<file path="config.mk">
export PLATFORM = ihp-sg13g2
export DESIGN_NAME = uart_fifo_tester
export DESIGN_NICKNAME = d
export VERILOG_FILES = /design/src/rtl/uart_fifo_tester.sv
export SDC_FILE = /design/constraint.sdc
export NUM_CORES = 1
export LEC_CHECK = 0
export BUFFER_PORTS_ARGS = -buffer_cell sg13g2_buf_2
export CAP_MARGIN = 20
export CORE_MARGIN = 30
export CORE_UTILIZATION = 29
export CTS_BUF_LIST = sg13g2_buf_4 sg13g2_buf_8
export CTS_CLUSTER_SIZE = 7
export DETAILED_ROUTE_END_ITERATION = 6
export GPL_ROUTABILITY_DRIVEN = 0
export SLEW_MARGIN = 20
export SYNTH_ARGS = -nofsm -noshare
export SYNTH_HDL_FRONTEND = slang
export SYNTH_SLANG_ARGS = --single-unit
</file>
<file path="constraint.sdc">
create_clock -name clk -period 2.1 [get_ports clk]
set_input_delay 0.42 -clock clk [delete_from_list [all_inputs] [get_ports clk]]
set_output_delay 0.42 -clock clk [all_outputs]
set_load 0.01 [all_outputs]
</file>
<file path="src/rtl/uart_fifo_tester.sv">
// UART exerciser: FIFO-buffered TX/RX around small serial cores, runtime frame mode,
// sticky error flags and a saturating frame-error counter for board bring-up.

module uart_core_tx #(
    parameter int CLK_FREQ       = 100,
    parameter int BAUD_DIV_WIDTH = 8
) (
    input  logic                      clk,
    input  logic                      rst,
    input  logic                      en,
    input  logic [7:0]                data,
    input  logic [BAUD_DIV_WIDTH-1:0] div,
    input  logic [1:0]                data_type,
    input  logic [1:0]                stop_type,
    input  logic                      check_en,
    input  logic [1:0]                check_type,
    output logic                      tx,
    output logic                      busy,
    output logic                      ack
);
    // A zero divisor falls back to CLK_FREQ clocks per bit.
    localparam logic [15:0] DEF_LEN = 16'(CLK_FREQ);

    logic [15:0] bit_len, cnt;
    logic [11:0] frame, sh;
    logic [3:0]  n_data, n_bits, left;
    logic [7:0]  mask;
    logic        par;

    assign bit_len = (div == '0) ? DEF_LEN : 16'(div);
    assign n_data  = 4'd8 - {2'b00, data_type};
    assign n_bits  = 4'd1 + n_data + {3'b000, check_en} + ((stop_type == 2'd0) ? 4'd1 : 4'd2);
    assign mask    = 8'hFF >> data_type;
    assign par     = check_type[1] ? check_type[0] : (^(data & mask) ^ check_type[0]);
    assign ack     = busy && (cnt == 16'd0) && (left == 4'd1);
    assign tx      = busy ? sh[0] : 1'b1;

    // Start bit in [0], data LSB first, optional parity; the all-ones fill forms the stop bits.
    always_comb begin
        frame    = '1;
        frame[0] = 1'b0;
        for (int i = 0; i < 8; i++)
            if (i < int'(n_data)) frame[i+1] = data[i];
        if (check_en) frame[n_data + 4'd1] = par;
    end

    always_ff @(posedge clk) begin
        if (rst) begin
            busy <= 1'b0;
            sh   <= '1;
            cnt  <= '0;
            left <= '0;
        end else if (!busy) begin
            if (en) begin
                busy <= 1'b1;
                sh   <= frame;
                left <= n_bits;
                cnt  <= bit_len - 16'd1;
            end
        end else if (cnt != 16'd0) begin
            cnt <= cnt - 16'd1;
        end else begin
            cnt  <= bit_len - 16'd1;
            sh   <= {1'b1, sh[11:1]};
            left <= left - 4'd1;
            if (left == 4'd1) busy <= 1'b0;
        end
    end
endmodule

module uart_core_rx #(
    parameter int CLK_FREQ       = 100,
    parameter int BAUD_DIV_WIDTH = 8
) (
    input  logic                      clk,
    input  logic                      rst,
    input  logic                      en,
    input  logic                      rx,
    input  logic [BAUD_DIV_WIDTH-1:0] div,
    input  logic [1:0]                data_type,
    input  logic                      check_en,
    input  logic [1:0]                check_type,
    output logic                      busy,
    output logic                      ack,
    output logic                      err,
    output logic [7:0]                data
);
    localparam logic [15:0] DEF_LEN = 16'(CLK_FREQ);

    logic [15:0] bit_len, cnt;
    logic [3:0]  idx, n_data;
    logic [2:0]  bit_pos;
    logic        r1, r2, r3, par, perr;

    assign bit_len = (div == '0) ? DEF_LEN : 16'(div);
    assign n_data  = 4'd8 - {2'b00, data_type};
    assign bit_pos = 3'(idx - 4'd1);

    // A start needs a high-to-low edge, so a low line after a bad stop bit is not a new frame.
    always_ff @(posedge clk) begin
        if (rst) begin
            {r3, r2, r1} <= 3'b111;
            busy <= 1'b0;
            ack  <= 1'b0;
            err  <= 1'b0;
            data <= '0;
            cnt  <= '0;
            idx  <= '0;
            par  <= 1'b0;
            perr <= 1'b0;
        end else begin
            {r3, r2, r1} <= {r2, r1, rx};
            ack <= 1'b0;
            err <= 1'b0;
            if (!busy) begin
                if (en && r3 && !r2) begin
                    busy <= 1'b1;
                    cnt  <= bit_len >> 1;
                    idx  <= '0;
                    data <= '0;
                    par  <= 1'b0;
                    perr <= 1'b0;
                end
            end else if (cnt != 16'd0) begin
                cnt <= cnt - 16'd1;
            end else begin
                cnt <= bit_len - 16'd1;
                idx <= idx + 4'd1;
                if (idx == 4'd0) begin
                    if (r2) busy <= 1'b0;
                end else if (idx <= n_data) begin
                    data[bit_pos] <= r2;
                    par <= par ^ r2;
                end else if (check_en && (idx == n_data + 4'd1)) begin
                    perr <= r2 != (check_type[1] ? check_type[0] : (par ^ check_type[0]));
                end else begin
                    busy <= 1'b0;
                    ack  <= r2 && !perr;
                    err  <= !r2 || perr;
                end
            end
        end
    end
endmodule

module uart_fifo_tester #(
    parameter int CLK_FREQ       = 100,
    parameter int BAUD_DIV_WIDTH = 8,
    parameter int FIFO_AW        = 4,
    parameter int CAPTURE_BYTES  = 4
) (
    input  logic                       clk,
    input  logic                       rst,
    input  logic [15:0]                uart_mode,
    input  logic                       wr,
    input  logic [7:0]                 din,
    input  logic                       rd,
    output logic [7:0]                 dout,
    output logic [8*CAPTURE_BYTES-1:0] capture,
    input  logic                       clr,
    output logic [15:0]                status,
    input  logic                       uart_rx,
    output logic                       uart_tx
);
    localparam int CW = 8 * CAPTURE_BYTES;
    localparam logic [FIFO_AW:0]   FULL_CNT = {1'b1, {FIFO_AW{1'b0}}};
    localparam logic [FIFO_AW:0]   CNT_ONE  = {{FIFO_AW{1'b0}}, 1'b1};
    localparam logic [FIFO_AW-1:0] PTR_ONE  = {{(FIFO_AW-1){1'b0}}, 1'b1};

    typedef enum logic {IDLE, SEND} tx_state_t;
    tx_state_t state, state_nx;

    logic [15:0]               mode_reg;
    logic [BAUD_DIV_WIDTH-1:0] baud_div;
    logic                      unused_mode;
    logic [7:0]                tx_mem [0:(1<<FIFO_AW)-1];
    logic [7:0]                rx_mem [0:(1<<FIFO_AW)-1];
    logic [FIFO_AW-1:0]        tx_wp, tx_rp, rx_wp, rx_rp;
    logic [FIFO_AW:0]          tx_cnt, rx_cnt;
    logic [7:0]                tx_data, rx_data;
    logic tx_full, tx_empty, rx_full, rx_empty, tx_push, tx_pop, rx_push, rx_pop;
    logic core_busy, tx_en, tx_ack, tx_busy, rx_busy, rx_ack, rx_err;
    logic tx_ovf, rx_ovf, rx_udf, rx_err_flag;
    logic [3:0] err_cnt;

    assign baud_div    = mode_reg[8 +: BAUD_DIV_WIDTH];
    assign unused_mode = mode_reg[0];
    assign tx_full     = tx_cnt == FULL_CNT;
    assign tx_empty    = tx_cnt == '0;
    assign rx_full     = rx_cnt == FULL_CNT;
    assign rx_empty    = rx_cnt == '0;
    assign tx_push     = wr && !tx_full;
    assign rx_push     = rx_ack && !rx_full;
    assign rx_pop      = rd && !rx_empty;
    assign tx_busy     = core_busy || (state == SEND);
    assign dout        = rx_empty ? 8'h00 : rx_mem[rx_rp];
    assign status      = {tx_busy, rx_busy, tx_full, tx_empty, rx_full, rx_empty,
                          tx_ovf, rx_ovf, rx_udf, rx_err_flag, 2'b00, err_cnt};

    uart_core_tx #(.CLK_FREQ(CLK_FREQ), .BAUD_DIV_WIDTH(BAUD_DIV_WIDTH)) u_tx (
        .clk(clk), .rst(rst), .en(tx_en), .data(tx_data), .div(baud_div),
        .data_type(mode_reg[7:6]), .stop_type(mode_reg[5:4]), .check_en(mode_reg[3]),
        .check_type(mode_reg[2:1]), .tx(uart_tx), .busy(core_busy), .ack(tx_ack));

    uart_core_rx #(.CLK_FREQ(CLK_FREQ), .BAUD_DIV_WIDTH(BAUD_DIV_WIDTH)) u_rx (
        .clk(clk), .rst(rst), .en(1'b1), .rx(uart_rx), .div(baud_div),
        .data_type(mode_reg[7:6]), .check_en(mode_reg[3]), .check_type(mode_reg[2:1]),
        .busy(rx_busy), .ack(rx_ack), .err(rx_err), .data(rx_data));

    always_ff @(posedge clk) state <= rst ? IDLE : state_nx;

    always_comb begin
        state_nx = state;
        case (state)
            IDLE: if (!tx_empty && !core_busy) state_nx = SEND;
            SEND: if (tx_ack) state_nx = IDLE;
            default: state_nx = IDLE;
        endcase
    end

    always_comb begin
        tx_pop = (state == IDLE) && !tx_empty && !core_busy;
        tx_en  = (state == SEND);
    end

    always_ff @(posedge clk) begin
        if (tx_push) tx_mem[tx_wp] <= din;
        if (rx_push) rx_mem[rx_wp] <= rx_data;
    end

    always_ff @(posedge clk) begin
        if (rst) begin
            {tx_wp, tx_rp, rx_wp, rx_rp} <= '0;
            tx_cnt  <= '0;
            rx_cnt  <= '0;
            tx_data <= '0;
        end else begin
            if (tx_push) tx_wp <= tx_wp + PTR_ONE;
            if (tx_pop) begin
                tx_rp   <= tx_rp + PTR_ONE;
                tx_data <= tx_mem[tx_rp];
            end
            if (tx_push && !tx_pop) tx_cnt <= tx_cnt + CNT_ONE;
            else if (!tx_push && tx_pop) tx_cnt <= tx_cnt - CNT_ONE;
            if (rx_push) rx_wp <= rx_wp + PTR_ONE;
            if (rx_pop) rx_rp <= rx_rp + PTR_ONE;
            if (rx_push && !rx_pop) rx_cnt <= rx_cnt + CNT_ONE;
            else if (!rx_push && rx_pop) rx_cnt <= rx_cnt - CNT_ONE;
        end
    end

    // Mode only follows the input while both directions are quiet.
    always_ff @(posedge clk) begin
        if (rst || ((state == IDLE) && !core_busy && !rx_busy)) mode_reg <= uart_mode;
    end

    // Flags: a set event in the same cycle as clr wins.
    always_ff @(posedge clk) begin
        if (rst) begin
            {tx_ovf, rx_ovf, rx_udf, rx_err_flag} <= '0;
            err_cnt <= '0;
            capture <= '0;
        end else begin
            tx_ovf      <= (wr && tx_full) || (tx_ovf && !clr);
            rx_ovf      <= (rx_ack && rx_full) || (rx_ovf && !clr);
            rx_udf      <= (rd && rx_empty) || (rx_udf && !clr);
            rx_err_flag <= rx_err || (rx_err_flag && !clr);
            if (rx_err) err_cnt <= (err_cnt == 4'hF) ? err_cnt : err_cnt + 4'd1;
            else if (clr) err_cnt <= '0;
            if (rx_ack || rx_err) capture <= {capture[CW-9:0], rx_data};
        end
    end
endmodule

</file>
==> summary.txt, run 1 <==
Final layout
  – P&R area growth vs syn: 13.3%
  – Filler Cells Inserted: about 8000
  – N_diodes: 0
  – Share of cells above drive strength 1: slightly above 9%
  – Biggest regs: rx_mem: 128 flops, tx_mem: 128 flops, capture: 32 flops
  – Utilization after layout: between 30% and 40%
  – Final nets: 2285

Die
  – Die span in x: ~420 um
  – Initial Util: slightly below 30%
  – Die height: between 400 and 500 um
  – # IOs: 87
  – Placeable Area: between 100000 and 150000 um2
  – N_taps: 0
  – Die ar.: 176000 um2
  – Std-Cell Rows: 94

Clocking
  – CTS root buffer: buf_8
  – TritonCTS clock tree: done
  – Clock Pin Slew Worst Setup and Hold Paths: roughly 0.030 ns
  – Clk sinks: 418
  – Htree depth: 4
  – CTS max path bufs: 3
  – Skew-Pair Late Insertion Delay: 0.37 ns
  – Cts bufs inserted: 78
  – Setup bufs post-CTS: 0

STA
  – Final slew viol count: 0
  – Final setup violation count: 0
  – Final hold slack: about 0.24 ns
  – Min Tclk post-route: around 2.0 ns
  – Final period util: roughly 93%
  – Slew @ Worst Pin: between 0.7 and 0.8 ns
  – Final Skew: around 0.014 ns
  – RSZ-0062 raised after global routing: yes
  – FMAX: about 510 MHz
  – Max-slew headroom: approximately 70%
  – Final Hold Vio Count: 0
  – Max-fanout violation count: 1

Synth
  – Synth unique cells: 38
  – Synth top area share: 54.7%
  – Mapped Cells: 1751
  – Seq cells post-synth: around 420
  – Largest cells by area after synthesis: dfrbpq_1 55%, mux2_1 13%, mux4_1 8.2%
  – Register area share after synthesis: 54.7%
  – Average cell area after synthesis: about 21 um2
  – Leading area contributor after synthesis: dfrbpq_1
  – Synthesis Warnings: 1
  – Ys flop type: dfrbpq_1
  – Cell Area, Synth: 37400 um2

GRT
  – Grt ovf: 0
  – First-pass GRT wire length: 105 mm
  – GRT Total Usage: under 10%
  – Pin count of the biggest net entering global routing: 17
  – Initial antenna violation count: 0
  – Vias in the first global route: ~14000

Worst setup path
  – Type of the worst setup path: reg -> out
  – Worst-path fanout max: 7
  – Slowest cell on the critical path: dfrbpq_2
  – CP startpoint kind: flop
  – CP bufs+invs: 2
  – CP most frequent cell: mux4_1
  – Largest stage delay, worst path: around 0.30 ns
  – Worst EP required: around 1.7 ns
  – Worst endpoint data arrival time: about 1.5 ns
  – Crit end category: output pin
  – Crit-path cells: buf_4, mux4_1, mux4_1, and2_1, buf_2
  – Cell family with most CP delay: multiplexers

Status
  – Failing checks: fanout limit
  – Status: finished, violations left

Flow run
  – Max cap viols: 0

Placement
  – Dpl hpwl: between 50 and 60 mm
  – IO buf count: 83

Pwr
  – PD cells: roughly 500 nW/um2
  – Leakage dissipation: around 5.5 uW
  – Maximum VDD drop: 0.00459 V
  – Final Total Pwr: between 20000 and 25000 uW

Hold path
  – Worst Hold Class: in -> reg

Route
  – Via density: a little under 6
  – DRC errors left: 0
  – Number of DRC markers in iteration 0: 583
  – Wirelength, routed: 68.9 mm
  – Pre-antenna DRT Iters: 4
  – Post-DRT Antenna Nets: 0
  – Via count: approximately 13000
  – DR WL/cell: around 31 um
[final cells by class]
cell class                 instances  area (um2)  share of cell area, %
tie                              420        3050                   7.19
clock inverter                     2        16.3                 0.0385
inverter                          27         149                  0.351
sequential                       418       20500                   48.3
timing repair buffer             226        1910                   4.50
multi-input combinational       1084       14900                   35.1
clock buffer                      82        1930                   4.56
[path summary, 6_finish.rpt]
check,startpoint,to,slack (ns),depth (start not counted)
max,flop,dout[1],0.15,5
min,uart_rx,u_rx.r1,0.24,2
max reg2reg,tx_cnt[0],tx_mem[6][0],0.27,5
min reg2reg,u_rx.perr,u_rx.ack,0.30,1
[cells by family after synthesis]
family          share of synthesized area, %
compound gates                          5.71
xor+xnor                                1.71
buf+inv                                 5.49
flops                                   54.7
mux                                     21.7
other cells                           0.0388
simple gates                            10.6
[report_power, final]
part	switching (uW)	total (uW)	internal, uW
logic	1730	3470	1740
clock network	2140	5020	2870
registers	446	12300	11900
total	4310	20800	16500
[cell usage after synthesis (all sizes together) (9+ instances only)]
| cell type | n |
|---|---|
| a22oi | 23 |
| xor2 | 17 |
| mux2 | 278 |
| a221oi | 10 |
| nor4 | 18 |
| nor2 | 116 |
| nand2 | 140 |
| inv | 27 |
| nand4 | 14 |
| nand3 | 22 |
| o21ai | 85 |
| xnor2 | 27 |
| dfrbpq | 418 |
| or2 | 12 |
| nand2b | 25 |
| nor3 | 31 |
| nor2b | 29 |
| buf | 220 |
| a21o | 9 |
| a21oi | 94 |
| and2 | 37 |
| mux4 | 81 |
[what timing repair did]
action	CTS	global route
gates resized for setup	3	4
hold buffers	0	0
endpoints found under the setup margin	8	7
[placed cells by master (no fill, tap or decap), types with 26 or more instances in the layout]
master / instances
mux2_1: 278
nor3_1: 26
nor2_1: 110
o21ai_1: 85
buf_8: 86
dfrbpq_1: 417
buf_2: 91
buf_1: 126
tiehi: 418
mux4_1: 81
xnor2_1: 27
a21oi_1: 93
nor2b_1: 29
inv_1: 27
and2_1: 37
nand2_1: 137
[metal layers]
| metal | up-vias | routed length, um | track usage (%) |
|---|---|---|---|
| Metal5 | - | 0 | 0 |
| Metal4 | 0 | 899 | 0.0213 |
| Metal3 | 166 | 30800 | 8.25 |
| Metal2 | 6085 | 37200 | 12.5 |
| Metal1 | 7083 | - | - |
[stage by stage]
stage / setup slack (ns) / cells / cell area (um2) / setup TNS (ns)
floorplan: 0.440 / 2169 / 40500 / 0
global placement: 0.298 / 2175 / 40400 / 0
detailed placement: 0.243 / 2175 / 40400 / 0
CTS: 0.0139 / 2259 / 42400 / 0
global route: -0.0207 / 2259 / 42400 / -0.0402
finish: 0.149 / 2259 / 42400 / 0
(Power assumes the default switching activity.)
==> run 2, diff against run 1 <==
Settings changed: CORE_MARGIN 30 to 24, SKIP_LAST_GASP from default to 1.
==> run 2 against run 1 <==
  * The run still ends with fanout limit unresolved
  * Wire length fell by 0.14%
  * Utilization fell by 0.12 points
  * Critical path depth did not move
  * First-iteration DRC count rose by 24%
  * Combinational power barely moved
  * Clock skew rose by 0.0022 ns
  * Via count rose by 0.97%
  * Cell area fell by 0.22%
  * Maximum frequency rose by 0.24%
  * Critical path type unchanged
  * Largest cell class unchanged
  * Largest power group unchanged
==> summary.txt, run 2 (synthesis gave the netlist of run 1 again) <==
Status
  – Status: finished, violations left
  – Failing checks: fanout limit

Final layout
  – P&R area growth vs syn: 13.1%
  – Fin cells: about 2300
  – Most common cell after layout, fill and taps aside: tiehi
  – Utilization after layout: approximately a third
  – Filler Cells Inserted: roughly 8000
  – N_diodes: 0
  – Biggest regs: rx_mem: 128 flops, tx_mem: 128 flops, capture: 32 flops
  – Register area: approximately 20000 um2
  – Area occupied by multi-input gates: ~15000 um2
  – Share of cells above drive strength 1: 8.89%
  – Commonest cells after routing, fill and taps aside: 418 x tiehi, 416 x dfrbpq_1, 278 x mux2_1, 137 x nand2_1, 124 x buf_1
  – Final nets: between 2000 and 2500

Worst setup path
  – Crit-path cells: buf_1, mux4_1, mux4_1, and2_1, buf_2
  – CP most frequent cell: mux4_1
  – Crit end category: output pin
  – Worst endpoint data arrival time: 1.53 ns
  – CP startpoint kind: flop
  – Slowest cell on the critical path: dfrbpq_2
  – Type of the worst setup path: reg -> out
  – Largest stage delay, worst path: ~0.29 ns
  – Worst-path fanout max: 6
  – Worst EP required: between 1.5 and 2 ns

STA
  – Final worst-path setup slack: 0.154 ns
  – FMAX: 514 MHz
  – Min Tclk post-route: just under 2 ns
  – RSZ-0062 raised after global routing: no
  – Max-slew headroom: between 60% and 70%
  – Slew @ Worst Pin: 0.899 ns
  – Final Skew: 0.0159 ns
  – Final setup violation count: 0
  – Final period util: between 90% and 100%
  – Final slew viol count: 0
  – Final Hold Vio Count: 0
  – Max-fanout violation count: 1
  – TNS Setup: 0 ns

Clocking
  – Clk sinks: between 400 and 500
  – CTS root buffer: buf_8
  – Skew-Pair Late Insertion Delay: ~0.37 ns
  – Htree depth: 4
  – Clock Pin Slew Worst Setup and Hold Paths: roughly 0.03 ns
  – Setup bufs post-CTS: 0
  – TritonCTS clock tree: done
  – CTS max path bufs: 3
  – Cts bufs inserted: 77

Die
  – Initial Util: between 20 and 30%
  – Placeable Area: 128000 um2
  – Die height: approximately 410 um
  – Std-Cell Rows: 94
  – # IOs: 87
  – Die span in x: between 400 and 500 um
  – N_taps: 0
  – Die ar.: 166000 um2

Route
  – Post-DRT Antenna Nets: 0
  – Via density: between 5 and 6
  – Pre-antenna DRT Iters: 4
  – DR WL/cell: ~31 um
  – DRC errors left: 0
  – Number of DRC markers in iteration 0: 725
  – Wirelength, routed: just under 70 mm
  – Via count: 13500

GRT
  – Pin count of the biggest net entering global routing: 17
  – GRT Total Usage: approximately 5.4%
  – Vias in the first global route: 14100
  – First-pass GRT wire length: between 100 and 150 mm
  – Initial antenna violation count: 1
  – Grt ovf: 0

Placement
  – Pre-CTS setup slack: 0.194 ns
  – Inst Count DP: 2167
  – Dpl hpwl: between 50 and 60 mm
  – IO buf count: 83

Flow run
  – Max cap viols: 0

Hold path
  – Worst Hold Class: in -> reg

Pwr
  – Reg power frac: approximately three fifths
  – Switching power share of the total: between 20 and 25%
  – Logic pwr share: between 10% and 20%
  – P_int: 16400 uW
  – Maximum VDD drop: about 0.0052 V
  – Clock power share: a little under a quarter
  – Switching pwr: between 4000 and 5000 uW
  – Leakage dissipation: between 5 and 6 uW
  – PD cells: 490 nW/um2
## run 2: cell count changes in the layout (fill, tap and decap cells not counted), sizes merged
cell / change
buf: -9
## run 2: power groups by stage
stage	Clock (uW)	Sequential [uW]	Combinational (uW)
5_1_grt	5340	12400	3780
6_report	4960	12300	3450
3_5_place_dp	0	12400	3440
4_1_cts	5020	12300	3460
3_3_place_gp	0	12400	3360
2_1_floorplan	0	12100	3080
## run 2: final timing paths
path	cells after the start	to	slack [ns]	startpoint
hold / removal	2	u_rx.r1	0.25	uart_rx
hold reg to reg	1	u_rx.r2	0.29	u_rx.r1
setup reg to reg	7	tx_mem[13][7]	0.26	tx_cnt[0]
setup / recovery	5	dout[5]	0.15	flop
## run 2: critical path, delay by kind of cell (launching register included)
family | cells | cell delay (ns)
muxes | 2 | 0.52
and+or+nand+nor | 1 | 0.10
buffers and inverters | 2 | 0.26
DFF | 1 | 0.29
## run 2: area by class of cell
class / instances / share of cell area, %
clock buffers: 81 / 4.51
clock inverters: 2 / 0.0257
inverters: 27 / 0.352
multi-input cells: 1084 / 35.2
flip-flops and latches: 418 / 48.4
tie cells: 420 / 7.20
repair buffers: 218 / 4.35
## run 2: what timing repair did
item	4_1_cts	5_1_grt
endpoints found under the setup margin	8	6
gates resized for setup	3	4
hold buffers	0	0
endpoints found under the hold margin	0	0
## run 2: stage by stage
step / hold slack, ns / instance area (um2) / total power, uW
2_1_floorplan: 0.254 / 40500 / 15200
3_3_place_gp: 0.275 / 40400 / 15700
3_5_place_dp: 0.281 / 40400 / 15900
4_1_cts: 0.193 / 42300 / 20800
5_1_grt: 0.179 / 42300 / 21500
6_report: 0.246 / 42300 / 20700
## run 2: metal layers
layer / global-route usage [%] / vias to the layer above / wire length [um]
Metal1: - / 7103 / -
Metal2: 13.4 / 6147 / 37500
Metal3: 8.59 / 209 / 30200
Metal4: 0.0227 / 4 / 1090
Metal5: 0 / - / 60
